==> src/rtl/speed_uart_rx_pkg.sv <==
// rtl/speed_uart_rx_pkg.sv - shared constants and FSM encoding for the speed word UART receiver
package speed_uart_rx_pkg;

  localparam int DEF_DATA_SIZE = 14;
  localparam int DEF_SYS_FREQ  = 50000000;
  localparam int DEF_BAUD_RATE = 11500;
  localparam int DEF_SAMPLE    = 16;

  typedef logic [2:0] state_t;

  localparam state_t ST_IDLE   = 3'd0;
  localparam state_t ST_START  = 3'd1;
  localparam state_t ST_DATA   = 3'd2;
  localparam state_t ST_PARITY = 3'd3;
  localparam state_t ST_STOP   = 3'd4;

endpackage

==> src/rtl/speed_uart_rx_tick.sv <==
// rtl/speed_uart_rx_tick.sv - free-running oversample tick generator
module uart_rx_tick #(
  parameter int BAUD_DVSR = 271
) (
  input  logic clk,
  input  logic reset_n,
  output logic tick
);

  localparam int CNT_W = (BAUD_DVSR > 1) ? $clog2(BAUD_DVSR) : 1;
  localparam logic [CNT_W-1:0] CNT_LAST = CNT_W'(BAUD_DVSR - 1);

  logic [CNT_W-1:0] cnt_q;
  logic [CNT_W-1:0] cnt_d;

  // Terminal count raises tick for one clk and wraps the counter
  always_comb begin
    tick  = (cnt_q == CNT_LAST);
    cnt_d = tick ? '0 : cnt_q + 1'b1;
  end

  // Divider counter register
  always_ff @(posedge clk or negedge reset_n) begin
    if (!reset_n) cnt_q <= '0;
    else          cnt_q <= cnt_d;
  end

endmodule

==> src/rtl/speed_uart_rx.sv <==
// rtl/speed_uart_rx.sv - oversampling UART receiver with even parity, framing and overrun flags
module speed_uart_rx
  import speed_uart_rx_pkg::*;
#(
  parameter int DATA_SIZE = DEF_DATA_SIZE,
  parameter int SYS_FREQ  = DEF_SYS_FREQ,
  parameter int BAUD_RATE = DEF_BAUD_RATE,
  parameter int SAMPLE    = DEF_SAMPLE,
  parameter int BAUD_DVSR = SYS_FREQ / (SAMPLE * BAUD_RATE)
) (
  input  logic                 clk,
  input  logic                 reset_n,
  input  logic                 serial_data_in,
  input  logic                 rx_ready,
  output logic [DATA_SIZE-1:0] rx_data,
  output logic                 rx_valid,
  output logic                 parity_err,
  output logic                 frame_err,
  output logic                 overrun
);

  localparam int SCNT_W = (SAMPLE > 2) ? $clog2(SAMPLE) : 1;
  localparam int BCNT_W = (DATA_SIZE > 2) ? $clog2(DATA_SIZE) : 1;
  localparam logic [SCNT_W-1:0] S_MID  = SCNT_W'(SAMPLE / 2 - 1);
  localparam logic [SCNT_W-1:0] S_LAST = SCNT_W'(SAMPLE - 1);
  localparam logic [BCNT_W-1:0] B_LAST = BCNT_W'(DATA_SIZE - 1);

  logic                 tick;
  logic                 rx_line;
  logic                 stop_sample;

  logic [1:0]           sync_q, sync_d;
  state_t               state_q, state_d;
  logic [SCNT_W-1:0]    s_cnt_q, s_cnt_d;
  logic [BCNT_W-1:0]    b_cnt_q, b_cnt_d;
  logic [DATA_SIZE-1:0] shift_q, shift_d;
  logic                 par_q, par_d;
  logic [DATA_SIZE-1:0] rx_data_q, rx_data_d;
  logic                 rx_valid_q, rx_valid_d;
  logic                 parity_err_q, parity_err_d;
  logic                 frame_err_q, frame_err_d;
  logic                 overrun_q, overrun_d;

  uart_rx_tick #(.BAUD_DVSR(BAUD_DVSR)) u_tick (
    .clk     (clk),
    .reset_n (reset_n),
    .tick    (tick)
  );

  assign rx_line = sync_q[1];

  // Bit framing FSM plus output register update; a good word may load in the
  // same clk as a handshake, which is why the handshake clear comes first
  always_comb begin
    sync_d       = {sync_q[0], serial_data_in};
    state_d      = state_q;
    s_cnt_d      = s_cnt_q;
    b_cnt_d      = b_cnt_q;
    shift_d      = shift_q;
    par_d        = par_q;
    rx_data_d    = rx_data_q;
    rx_valid_d   = rx_valid_q;
    parity_err_d = parity_err_q;
    frame_err_d  = 1'b0;
    overrun_d    = overrun_q;
    stop_sample  = 1'b0;

    if (rx_valid_q && rx_ready) begin
      rx_valid_d = 1'b0;
      overrun_d  = 1'b0;
    end

    if (tick) begin
      case (state_q)
        ST_IDLE: begin
          if (!rx_line) begin
            state_d = ST_START;
            s_cnt_d = '0;
          end
        end
        ST_START: begin
          if (s_cnt_q == S_MID) begin
            s_cnt_d = '0;
            b_cnt_d = '0;
            state_d = rx_line ? ST_IDLE : ST_DATA;
          end else begin
            s_cnt_d = s_cnt_q + 1'b1;
          end
        end
        ST_DATA: begin
          if (s_cnt_q == S_LAST) begin
            s_cnt_d = '0;
            shift_d = {rx_line, shift_q[DATA_SIZE-1:1]};
            if (b_cnt_q == B_LAST) state_d = ST_PARITY;
            else                   b_cnt_d = b_cnt_q + 1'b1;
          end else begin
            s_cnt_d = s_cnt_q + 1'b1;
          end
        end
        ST_PARITY: begin
          if (s_cnt_q == S_LAST) begin
            s_cnt_d = '0;
            par_d   = rx_line;
            state_d = ST_STOP;
          end else begin
            s_cnt_d = s_cnt_q + 1'b1;
          end
        end
        ST_STOP: begin
          if (s_cnt_q == S_LAST) begin
            s_cnt_d     = '0;
            state_d     = ST_IDLE;
            stop_sample = 1'b1;
          end else begin
            s_cnt_d = s_cnt_q + 1'b1;
          end
        end
        default: state_d = ST_IDLE;
      endcase
    end

    if (stop_sample) begin
      if (!rx_line) begin
        frame_err_d = 1'b1;
      end else if (!rx_valid_q || rx_ready) begin
        rx_data_d    = shift_q;
        rx_valid_d   = 1'b1;
        parity_err_d = (^shift_q) ^ par_q;
      end else begin
        overrun_d = 1'b1;
      end
    end
  end

  // State and output registers; the synchronizer resets to the idle line level
  always_ff @(posedge clk or negedge reset_n) begin
    if (!reset_n) begin
      sync_q       <= 2'b11;
      state_q      <= ST_IDLE;
      s_cnt_q      <= '0;
      b_cnt_q      <= '0;
      shift_q      <= '0;
      par_q        <= 1'b0;
      rx_data_q    <= '0;
      rx_valid_q   <= 1'b0;
      parity_err_q <= 1'b0;
      frame_err_q  <= 1'b0;
      overrun_q    <= 1'b0;
    end else begin
      sync_q       <= sync_d;
      state_q      <= state_d;
      s_cnt_q      <= s_cnt_d;
      b_cnt_q      <= b_cnt_d;
      shift_q      <= shift_d;
      par_q        <= par_d;
      rx_data_q    <= rx_data_d;
      rx_valid_q   <= rx_valid_d;
      parity_err_q <= parity_err_d;
      frame_err_q  <= frame_err_d;
      overrun_q    <= overrun_d;
    end
  end

  assign rx_data    = rx_data_q;
  assign rx_valid   = rx_valid_q;
  assign parity_err = parity_err_q;
  assign frame_err  = frame_err_q;
  assign overrun    = overrun_q;

endmodule

==> config.mk <==
export PLATFORM = asap7
export DESIGN_NAME = speed_uart_rx
export DESIGN_NICKNAME = d
export VERILOG_FILES = /design/src/rtl/speed_uart_rx_pkg.sv /design/src/rtl/speed_uart_rx_tick.sv /design/src/rtl/speed_uart_rx.sv
export SDC_FILE = /design/constraint.sdc
export NUM_CORES = 1
export LEC_CHECK = 0
export BUFFER_PORTS_ARGS = -buffer_cell BUFx2_ASAP7_75t_R
export CORE_UTILIZATION = 65
export CORNER = TC
export CTS_CLUSTER_SIZE = 40
export DETAILED_ROUTE_END_ITERATION = 16
export GPL_TIMING_DRIVEN = 0
export PLACE_DENSITY = 0.95
export REMOVE_ABC_BUFFERS = 1
export SLEW_MARGIN = 20
export SYNTH_ARGS = -nofsm -noshare
export SYNTH_HDL_FRONTEND = slang
export SYNTH_SLANG_ARGS = --single-unit
==> constraint.sdc <==
# times in ps, capacitances in fF
create_clock -name clk -period 830 [get_ports clk]
set_clock_uncertainty 5 [all_clocks]
set_input_delay 124.5 -clock clk [delete_from_list [all_inputs] [get_ports clk]]
set_output_delay 124.5 -clock clk [all_outputs]
set_load 0.5 [all_outputs]
==> asap7_excerpts/config.mk <==
# From asap7/config.mk (excerpt)
# The design's config.mk overrides what is set with ?=.
export DONT_USE_CELLS          = *x1p*_ASAP7* *xp*_ASAP7*
export DONT_USE_CELLS          += SDF* ICG*
export MIN_ROUTING_LAYER       ?= M2
export MIN_CLK_ROUTING_LAYER   ?= M4
export MAX_ROUTING_LAYER       ?= M7
==> asap7_excerpts/tech.lef <==
# From asap7/lef/asap7_tech_1x_201209.lef (excerpt)
LAYER M1
  TYPE ROUTING ;
  DIRECTION VERTICAL ;
  PITCH 0.036 ;
  WIDTH 0.018 ;
END M1
LAYER M2
  TYPE ROUTING ;
  DIRECTION HORIZONTAL ;
  WIDTH 0.018 ;
  PITCH 0.045 0.036 ;
END M2
LAYER M3
  TYPE ROUTING ;
  DIRECTION VERTICAL ;
  PITCH 0.036 ;
  WIDTH 0.018 ;
END M3
LAYER M4
  TYPE ROUTING ;
  DIRECTION HORIZONTAL ;
  PITCH 0.048 ;
  WIDTH 0.024 ;
END M4
LAYER M5
  TYPE ROUTING ;
  DIRECTION VERTICAL ;
  PITCH 0.048 ;
  WIDTH 0.024 ;
END M5
LAYER M6
  TYPE ROUTING ;
  DIRECTION HORIZONTAL ;
  PITCH 0.064 ;
  WIDTH 0.032 ;
END M6
LAYER M7
  TYPE ROUTING ;
  DIRECTION VERTICAL ;
  PITCH 0.064 ;
  WIDTH 0.032 ;
  TYPE ROUTING ;
  DIRECTION VERTICAL ;
END M7
# From asap7/lef/asap7sc7p5t_28_R_1x_220121a.lef (excerpt)
SITE asap7sc7p5t
  CLASS CORE ;
  SIZE 0.054 BY 0.270 ;
END asap7sc7p5t
==> asap7_excerpts/setRC.tcl <==
# From asap7/setRC.tcl (excerpt)
# kohm/um and fF/um, for estimates until the routed wires are extracted.
set_layer_rc -layer M2 -resistance 4.62311E-02 -capacitance 1.84542E-01
set_layer_rc -layer M3 -resistance 3.63251E-02 -capacitance 1.53955E-01
set_layer_rc -layer M4 -resistance 2.03083E-02 -capacitance 1.89434E-01
set_layer_rc -layer M5 -resistance 1.93005E-02 -capacitance 1.71593E-01
set_layer_rc -layer M6 -resistance 1.18619E-02 -capacitance 1.76146E-01
set_layer_rc -layer M7 -resistance 1.25311E-02 -capacitance 1.47030E-01
set_wire_rc -signal -resistance 3.23151E-02 -capacitance 1.73323E-01
set_wire_rc -clock -resistance 5.13971E-02 -capacitance 1.44549E-01
==> asap7_excerpts/cells.lib <==
/* An excerpt, not the whole library; the values are those that the flow read. It holds, for a
   selection of cell families, the type with the most total area after synthesis. Some cells of the
   worst setup path after synthesis are included. Delay tables are given for some arcs of that path.
   Further tables are examples, with their first few index points only. All files have the units and
   conditions of the first. Everything else is left out. */
/* asap7/lib/NLDM/asap7sc7p5t_AO_RVT_TT_nldm_211120.lib.gz */
library (asap7sc7p5t_AO_RVT_TT_nldm_211120) {
  delay_model : table_lookup;
  capacitive_load_unit (1,ff);
  leakage_power_unit : "1pW";
  time_unit : "1ps";
  voltage_unit : "1V";
  input_threshold_pct_fall : 50;
  input_threshold_pct_rise : 50;
  nom_temperature : 25;
  nom_voltage : 0.7;
  output_threshold_pct_fall : 50;
  output_threshold_pct_rise : 50;
  slew_lower_threshold_pct_fall : 10;
  slew_lower_threshold_pct_rise : 10;
  slew_upper_threshold_pct_fall : 90;
  slew_upper_threshold_pct_rise : 90;
  operating_conditions (PVT_0P7V_25C) {
    process : 1;
    temperature : 25;
    voltage : 0.7;
  }
  cell (AOI21x1_ASAP7_75t_R) {
    area : 0.11664;
    leakage_power () {
      value : 126.959;
    }
    pin (Y) {
      direction : output;
      function : "(!A1 * !B) + (!A2 * !B)";
    }
    pin (A1) {
      direction : input;
      capacitance : 1.11252;
    }
    pin (A2) {
      direction : input;
      capacitance : 0.963289;
    }
    pin (B) {
      direction : input;
      capacitance : 1.13437;
    }
  }
}
/* asap7/lib/NLDM/asap7sc7p5t_INVBUF_RVT_TT_nldm_220122.lib.gz */
library (asap7sc7p5t_INVBUF_RVT_TT_nldm_211120) {
  lu_table_template (delay_template_7x7_x1) {
    variable_1 : input_net_transition;
    variable_2 : total_output_net_capacitance;
  }
  cell (BUFx6f_ASAP7_75t_R) {
    area : 0.1458;
    pin (Y) {
      direction : output;
      function : "A";
      timing () {
        related_pin : "A";
        timing_sense : positive_unate;
        timing_type : combinational;
        cell_fall (delay_template_7x7_x1) {
          index_1 ("5, 10, 20, 40, 80, 160, 320");
          index_2 ("2.88, 5.76, 11.52, 23.04, 46.08, 92.16, 184.32");
          values ( \
            "15.8558, 18.1043, 21.8641, 28.5753, 41.4033, 66.7055, 117.228", \
            "17.6858, 19.9362, 23.7036, 30.4251, 43.2495, 68.5685, 119.083", \
            "21.2604, 23.4789, 27.2467, 33.9522, 46.7578, 72.028, 122.543", \
            "27.2737, 29.6023, 33.501, 40.2615, 53.0502, 78.4474, 128.971", \
            "35.5785, 38.1133, 42.1747, 49.1103, 61.9839, 87.2891, 137.748", \
            "46.8189, 49.6562, 54.0969, 61.3466, 74.2953, 99.6163, 150.213", \
            "62.2754, 65.5446, 70.569, 78.3292, 91.6669, 116.761, 167" \
          );
        }
      }
    }
    pin (A) {
      direction : input;
      capacitance : 1.20287;
    }
  }
  cell (INVx1_ASAP7_75t_R) {
    area : 0.04374;
    leakage_power () {
      value : 51.1588;
    }
    pin (Y) {
      direction : output;
      function : "!A";
    }
    pin (A) {
      direction : input;
      capacitance : 0.619928;
    }
  }
}
/* asap7/lib/NLDM/asap7sc7p5t_SEQ_RVT_TT_nldm_220123.lib */
library (asap7sc7p5t_SEQ_RVT_TT_nldm_220123) {
  power_lut_template (passive_power_template_7x1) {
    variable_1 : input_transition_time;
  }
  cell (DFFASRHQNx1_ASAP7_75t_R) {
    area : 0.37908;
    leakage_power () {
      value : 288.555;
    }
    pin (QN) {
      direction : output;
      function : "IQN";
    }
    pin (CLK) {
      direction : input;
      capacitance : 0.462899;
      internal_power () {
        when : "(!D * !RESETN * !SETN * !QN)";
        rise_power (passive_power_template_7x1) {
          index_1 ("5, 10, 20");
          values ( \
            "0.267014, 0.264108, 0.259228" \
          );
        }
      }
    }
    pin (D) {
      direction : input;
      capacitance : 0.561679;
    }
    pin (RESETN) {
      direction : input;
      capacitance : 0.73979;
    }
    pin (SETN) {
      direction : input;
      capacitance : 1.07945;
    }
    ff (IQN,IQNN) {
      clear : "!SETN";
      clocked_on : "CLK";
      next_state : "!D";
      preset : "!RESETN";
    }
  }
}
/* asap7/lib/NLDM/asap7sc7p5t_SIMPLE_RVT_TT_nldm_211120.lib.gz */
library (asap7sc7p5t_SIMPLE_RVT_TT_nldm_211120) {
  lu_table_template (delay_template_7x7_x1) {
    variable_1 : input_net_transition;
    variable_2 : total_output_net_capacitance;
  }
  cell (AND2x2_ASAP7_75t_R) {
    area : 0.08748;
    leakage_power () {
      value : 149.786;
    }
    pin (Y) {
      direction : output;
      function : "(A * B)";
    }
    pin (A) {
      direction : input;
      capacitance : 0.483326;
    }
    pin (B) {
      direction : input;
      capacitance : 0.526322;
    }
  }
  cell (OR5x2_ASAP7_75t_R) {
    area : 0.13122;
    pin (Y) {
      direction : output;
      function : "(A) + (B) + (C) + (D) + (E)";
      timing () {
        related_pin : "B";
        timing_sense : positive_unate;
        timing_type : combinational;
        cell_fall (delay_template_7x7_x1) {
          index_1 ("5, 10, 20, 40, 80, 160, 320");
          index_2 ("1.44, 2.88, 5.76, 11.52, 23.04, 46.08, 92.16");
          values ( \
            "50.5201, 55.7261, 63.8479, 76.7867, 98.5069, 137.681, 213.125", \
            "51.6316, 56.835, 64.9469, 77.9017, 99.6394, 138.799, 214.254", \
            "53.7665, 58.9622, 67.0992, 80.049, 101.78, 140.934, 216.401", \
            "58.1255, 63.3249, 71.4691, 84.4202, 106.149, 145.318, 220.767", \
            "66.9736, 72.2457, 80.5223, 93.4341, 115.219, 154.325, 229.753", \
            "80.6473, 85.9585, 94.4461, 107.761, 129.839, 169.349, 244.832", \
            "101.223, 106.938, 115.796, 129.556, 151.943, 191.62, 267.517" \
          );
        }
      }
    }
    pin (A) {
      direction : input;
      capacitance : 0.517105;
    }
    pin (B) {
      direction : input;
      capacitance : 0.469478;
    }
    pin (C) {
      direction : input;
      capacitance : 0.467634;
    }
    pin (D) {
      direction : input;
      capacitance : 0.469152;
    }
    pin (E) {
      direction : input;
      capacitance : 0.506193;
    }
  }
  cell (XNOR2x2_ASAP7_75t_R) {
    area : 0.16038;
    leakage_power () {
      value : 236.537;
    }
    pin (Y) {
      direction : output;
      function : "(A * B) + (!A * !B)";
    }
    pin (A) {
      direction : input;
      capacitance : 0.972655;
    }
    pin (B) {
      direction : input;
      capacitance : 0.940348;
    }
  }
}
; ---- Yosys cells after proc, flatten, opt, wreduce, memory -nomap -nowiden
; Cells that the tools add are included.
[classes]
addsub = 3
eq_ne = 15
muxes = 30
bitwise = 1
reduce_logical = 14
[ops]
columns = cell, n
row1 = 4-bit two-way mux, 6
row2 = 3-bit two-way mux, 6
row3 = 3-bit case mux with 5 select lines, 1
row4 = "2-bit inequality test, second input constant", 7
row5 = 14-bit parity, 1
row6 = 1-bit two-way mux, 13
row7 = 4-bit case mux with 3 select lines, 1
row8 = 3-bit AND reduction, 4
row9 = "9-bit by 1-bit adder with 9-bit output, second input constant", 1
row10 = "9-bit == test, second input constant", 1
row11 = 9-bit two-way mux, 1
row12 = "4-bit by 1-bit adder with 4-bit output, second input constant", 2
row13 = "4-bit == test, second input constant", 2
row14 = 4-bit case mux with 2 select lines, 1
row15 = 7-bit AND reduction, 1
row16 = "3-bit by 2-bit == test with 1-bit output, second input constant", 2
row17 = 5-bit AND reduction, 1
row18 = "4-bit by 3-bit == test with 1-bit output, second input constant", 1
row19 = "3-bit by 1-bit == test with 1-bit output, second input constant", 1
row20 = "3-bit == test, second input constant", 1
row21 = 3-bit zero test, 1
row22 = 3-bit nonzero test, 1
row23 = 3-bit OR reduction, 1
row24 = 2-bit two-way mux, 1
row25 = other kinds (5), 5
[totals]
ff_bits = 55
output_inout_bits = 18

; ---- Longest topological paths before layout
[logic_depth]
depth_word = 5
depth_mapped = 8
depth_no_buf = 5

; ---- Modules after synthesis
; From an unflattened synthesis, not the netlist that was laid out.
[unflattened]
hier_cells = 276
hier_area_um2 = 42.792
[by_module_without_submodules]
columns = module, instances, cells_each, area_per_inst_um2
row1 = speed_uart_rx, 1, 238, 36.188
row2 = uart_rx_tick, 1, 38, 6.605

; ---- Least setup slack after synthesis
; OpenSTA, ideal clock, no wires.
[synth_timing]
path_type = register -> register
startpoint = register u_tick.cnt_q[1]
endpoint = register rx_data_q[11] (netlist: rx_data[11])
setup_ps = 25.7
arrival_time_ps = 300.5
required_ps = 799.3
slack_ps = 498.7
stages_incl_launch_ff = 8
path_buffers = 2
synth_period_minus_slack_ps = 331.3
path_cell_list = DFFASRHQNx1 OR3x1 OR5x1 BUFx3 OR5x2 BUFx6f AND2x2 AOI21x1
[synth_via]
elab_chain_cells = 3
[synth_rtl]
columns = element, line_no
row1 = "start, declared", speed_uart_rx_tick.sv:13  ; logic [CNT_W-1:0] cnt_q;
row2 = "start signal, assigned", speed_uart_rx_tick.sv:25  ; else cnt_q <= cnt_d;
row3 = 9-bit == test, speed_uart_rx_tick.sv:18  ; tick = (cnt_q == CNT_LAST);
row4 = 1-bit two-way mux, speed_uart_rx.sv:73  ; if (tick) begin
row5 = 3-bit AND reduction (no source line), -
row6 = "end signal, assigned", speed_uart_rx.sv:156  ; rx_data_q <= rx_data_d;
row7 = "end, declared", speed_uart_rx.sv:38  ; logic [DATA_SIZE-1:0] rx_data_q, rx_data_d;
; Every way passes these cells.
; A chain may end at the register's enable or synchronous reset.

; ---- Worst setup path in the final report
[layout_timing]
startpoint = register u_tick.cnt_q[1]
endpoint = register rx_data_q[3] (netlist: rx_data[3])
; Same word-level chain as after synthesis.

; ---- Cells and area after synthesis, for the excerpt's cell types
[synth_cell_usage]
columns = cell_type, n, total_area_um2
row1 = DFFASRHQNx1, 55, 20.849
row2 = AOI21x1, 34, 3.966
row3 = AND2x2, 32, 2.799
row4 = XNOR2x2, 14, 2.245
row5 = INVx1, 33, 1.443
row6 = BUFx6f, 2, 0.292
row7 = OR5x2, 1, 0.131
row8 = types not in the excerpt (20), 103, 10.760
row9 = all cells, 274, 42.486

; ---- Slew, load and delay along the worst setup path after synthesis
; OpenSTA, ideal clock, no wires.
[synth_launch]
path_type = register -> register
launch_clock_arrival_ps = 0.0
[synth_arcs]
columns = cell_type, pins, edge_in_out, input_transition_ps, load_fF, cell_delay_ps, t_out_ps
row1 = DFFASRHQNx1, CLK -> QN, rise -> fall, 0.0, 3.50, 68.4, 68.4
row2 = OR3x1, C -> Y, fall -> fall, 42.1, 1.99, 41.0, 109.4
row3 = OR5x1, C -> Y, fall -> fall, 20.8, 0.63, 45.8, 155.1
row4 = BUFx3, A -> Y, fall -> fall, 15.5, 4.60, 24.8, 180.0
row5 = OR5x2, B -> Y, fall -> fall, 15.0, 4.36, 62.1, 242.1
row6 = BUFx6f, A -> Y, fall -> fall, 31.0, 5.76, 26.9, 268.9
row7 = AND2x2, B -> Y, fall -> fall, 11.9, 1.13, 20.7, 289.6
row8 = AOI21x1, B -> Y, fall -> rise, 9.3, 0.56, 10.9, 300.5
[synth_capture]
arrival_time_ps = 300.5
required_ps = 799.3
slack_ps = 498.7

==> Flow_metrics.wiki <==
{| class="wikitable"
! Metric !! Value
|-
| Starting density of the core || 67.4%
|-
| Clock input transition at the sequential cells of the worst setup and hold paths || 45 ps
|-
| Largest net degree at the start of global routing || 56
|-
| Slowest stage delay, CP || 97 ps
|-
| Buffers inserted during post-CTS setup optimization || 0
|-
| Clock latency on the worst-skew pair || 59 ps
|-
| Number of warnings reported in the yosys synthesis log || 1
|-
| Number of vias per cell after detailed routing || 6.57
|-
| Critical path launch point type || flop
|-
| Slew of the pin with the lowest slew margin || 151 ps
|-
| Int Power || 67.2 uW
|-
| Diodes inserted || 0
|-
| Synthesis-stage register bit count || 55
|-
| CP cell instances || OR3x1, OR5x1, OR4x1, NOR2x1, AOI21x1
|-
| Simple-gate area share of the yosys netlist || 20.6%
|-
| Worst Path Max Fanout || 16
|-
| Clock tree root buffer cell || BUFx2_ASAP7_75t_R
|-
| Count of instances resized after the clock tree is built || 0
|-
| Worst path buffer plus inverter count || 0
|-
| M3 layer wire length in the routed design || 367 um
|-
| Kind of critical path || reg2reg
|-
| Total M4 wirelength after detailed routing || 59 um
|-
| Post-synthesis cell type with the largest combined area || DFFASRHQNx1_ASAP7_75t_R
|-
| Most instantiated flip-flop cell in the synthesis netlist || DFFASRHQNx1_ASAP7_75t_R
|-
| WL final || 661 um
|-
| Post-detailed-placement half-perimeter wirelength || 495 um
|-
| Gate family responsible for the most delay along the worst path || simple AND/OR/NAND/NOR gates
|-
| Die Span Y || 10.1 um
|-
| Net load switching power || 28.1 uW
|-
| Iteration-0 DRC count of the detailed router || 61
|-
| Num CTS Buffers || 5
|-
| Core footprint || 63.0 sq um
|-
| Hold WC Path Type || reg2reg
|-
| Die Wd || 10.1 um
|-
| Compound-Gate Fraction of Synth Area || 16.5%
|-
| Count of port buffers added during placement || 21
|-
| Setup TNS || 0 ps
|-
| Count of unique library cells instantiated by Yosys || 27
|-
| Sequential cell fraction of total power || 53.7%
|-
| Total vias in the final route || 2,669
|-
| Cell types occupying the most area after synthesis || DFFASRHQNx1_ASAP7_75t_R 49%, AOI21x1_ASAP7_75t_R 9.3%, AND2x2_ASAP7_75t_R 6.6%
|-
| Vias in the first global route || 2,538
|-
| Clock sink count || 55
|-
| Number of buffers inserted for hold repair after clock tree synthesis || 0
|-
| Area after detailed placement || 47.1 sq um
|-
| Post-Synthesis Mean Instance Area || 0.155 sq um
|-
| Data arrival, critical path || 453 ps
|-
| Global Route Usage Sum || 8.62%
|-
| Share of power burned in the clock network || 40.6%
|-
| Wire length of the first global-routing pass || 1130 um
|-
| Pins Over Slew Limit || 0
|-
| Ratio of cells with drive above 1 in the final layout || 28.7%
|-
| Unrepaired setup endpoints after global routing || false
|-
| Sequential cell area fraction in the yosys report || 49.1%
|-
| Netlist Area Pre-Place || 42.5 sq um
|-
| Synth cell count leaders || 55 x DFFASRHQNx1_ASAP7_75t_R, 34 x AOI21x1_ASAP7_75t_R, 33 x INVx1_ASAP7_75t_R
|-
| Gate Count Post-Synth || 274
|-
| Htree depth || 2
|-
| Std-Cell Rows || 29
|-
| Start point of the critical path || u_tick.cnt_q[1]$_DFF_PN0_
|-
| Required time of the critical path || 879 ps
|-
| Xor/xnor share of the synthesized area || 7.93%
|-
| Remaining antenna violation count || 0
|-
| Max-capacitance violation count || 0
|-
| Weighted congestion reported at the end of routability-driven placement || 0.524
|-
| I/O pin total || 22
|-
| First-pass iteration count of the detailed router || 3
|-
| PwrDens || 1970 mW/mm^2
|-
| Average wire per standard cell || 1.63 um
|-
| Final net count || 351
|-
| Adder-cell share of the synthesized area || 0%
|-
| Combinational share of power || 5.8%
|-
| Total of endpoints with negative setup slack in the final report || 0
|-
| Worst-case clock buffer depth || 2
|-
| Design Power || 95.3 uW
|-
| Clock tree from TritonCTS || built
|-
| Worst vdd ir || 0.944 mV
|-
| Period minus WS final || 404 ps
|-
| Final std cell area, no fill || 48.5 sq um
|-
| Max transition margin || 52.9%
|-
| M2 Wirelength || 222 um
|-
| Critical hold path startpoint || sync_q[0]$_DFF_PN1_
|-
| Dominant combinational cell family by area after synthesis || simple AND/OR/NAND/NOR gates
|-
| Fmax || 2480 MHz
|-
| Total die area || 102 sq um
|-
| RR Startpoint || u_tick.cnt_q[1]$_DFF_PN0_
|-
| Share of synthesized registers carrying an async set or reset || 100%
|-
| Area growth syn-to-layout || 14.1%
|-
| Number of hold violations in the final report || 0
|-
| Sort of element at the end of the critical path || flop
|-
| Result of the run || finished clean
|-
| Most numerous cell in the Yosys netlist || DFFASRHQNx1_ASAP7_75t_R
|-
| Crit share post-route || 48.7%
|-
| Share of the core filled with cells in the final layout || 76.9%
|-
| Switching Share || 29.4%
|-
| Area fraction of the dominant cell type after synthesis || 49.1%
|-
| DRC viols || 0
|-
| R2R Setup Slk || 426 ps
|-
| Static leakage power || 0.0392 uW
|-
| Slowest stage cell on the critical path || OR5x1_ASAP7_75t_R
|-
| Grt ovf || 0
|}
-- cell usage in the layout (no fill, tap or decap), drive strengths merged --
master / instances
BUF: 30
OR3: 12
XNOR2: 14
OAI21: 10
AO21: 2
AND5: 1
DFFASRHQN: 55
NOR2: 8
NOR3: 3
AND4: 5
OA21: 8
NAND2: 9
AO31: 1
INV: 34
OR4: 10
AND2: 32
OAI22: 3
TIEHI: 55
AND3: 4
AOI21: 34
OR5: 5
OA211: 2
OR2: 4
XOR2: 7
-- registers in the layout, indices dropped and copies added (netlist names), 2 cells and up --
name	count
rx_data	14
shift_q	14
u_tick.cnt_q	9
b_cnt_q	4
s_cnt_q	4
state_q	3
sync_q	2
-- cell families (layout without fill, tap and decap cells) --
group / count (synthesis) / after routing
flops: 55 / 55
xor+xnor: 21 / 21
compound gates: 60 / 60
other cells: 1 / 55
buf+inv: 44 / 64
simple gates: 93 / 93
-- final timing paths --
kind,to,depth (start not counted)
max,rx_data[3]$_DFFE_PN0P_,5
min,sync_q[1]$_DFF_PN1_,1
max reg2reg,rx_data[3]$_DFFE_PN0P_,5
min reg2reg,sync_q[1]$_DFF_PN1_,1
max in group asynchronous,sync_q[1]$_DFF_PN1_,2
min in group asynchronous,u_tick.cnt_q[2]$_DFF_PN0_,1
-- metrics by stage --
step	worst slack (ps)	std cells	hold WS (ps)
2_1_floorplan	472	317	41.6
3_3_place_gp	443	396	42.2
3_5_place_dp	435	396	43.4
4_1_cts	429	404	41.0
5_1_grt	413	406	43.0
6_report	426	406	40.1
-- power by group through the flow --
stage	clock network, uW	registers [uW]	logic [uW]
2_1_floorplan	0	53.2	2.44
3_3_place_gp	0	53.2	4.45
3_5_place_dp	0	53.2	4.48
4_1_cts	38.7	51.2	4.49
5_1_grt	40.6	51.1	5.91
6_report	38.7	51.1	5.48
-- layer usage --
| layer | global-route usage [%] | part of all wire [%] |
|---|---|---|
| M3 | 19.8 | 56 |
| M7 | 0 | 0 |
| M6 | 0 | 0 |
| M4 | 2.31 | 8.9 |
| M2 | 17.5 | 34 |
| M5 | 2.11 | 1.8 |
-- area by class of cell --
type                            count  area [sq um]
Timing Repair Buffer               23          2.11
Tie cell                           55          2.41
Clock buffer                        7         0.714
Sequential cell                    55          20.8
Tap cell                           58          1.69
Multi-Input combinational cell    174          19.2
Fill cell                         276          14.5
Clock inverter                      1        0.0875
Inverter                           33          1.44
Note: power is estimated with default switching activity, not from simulation.
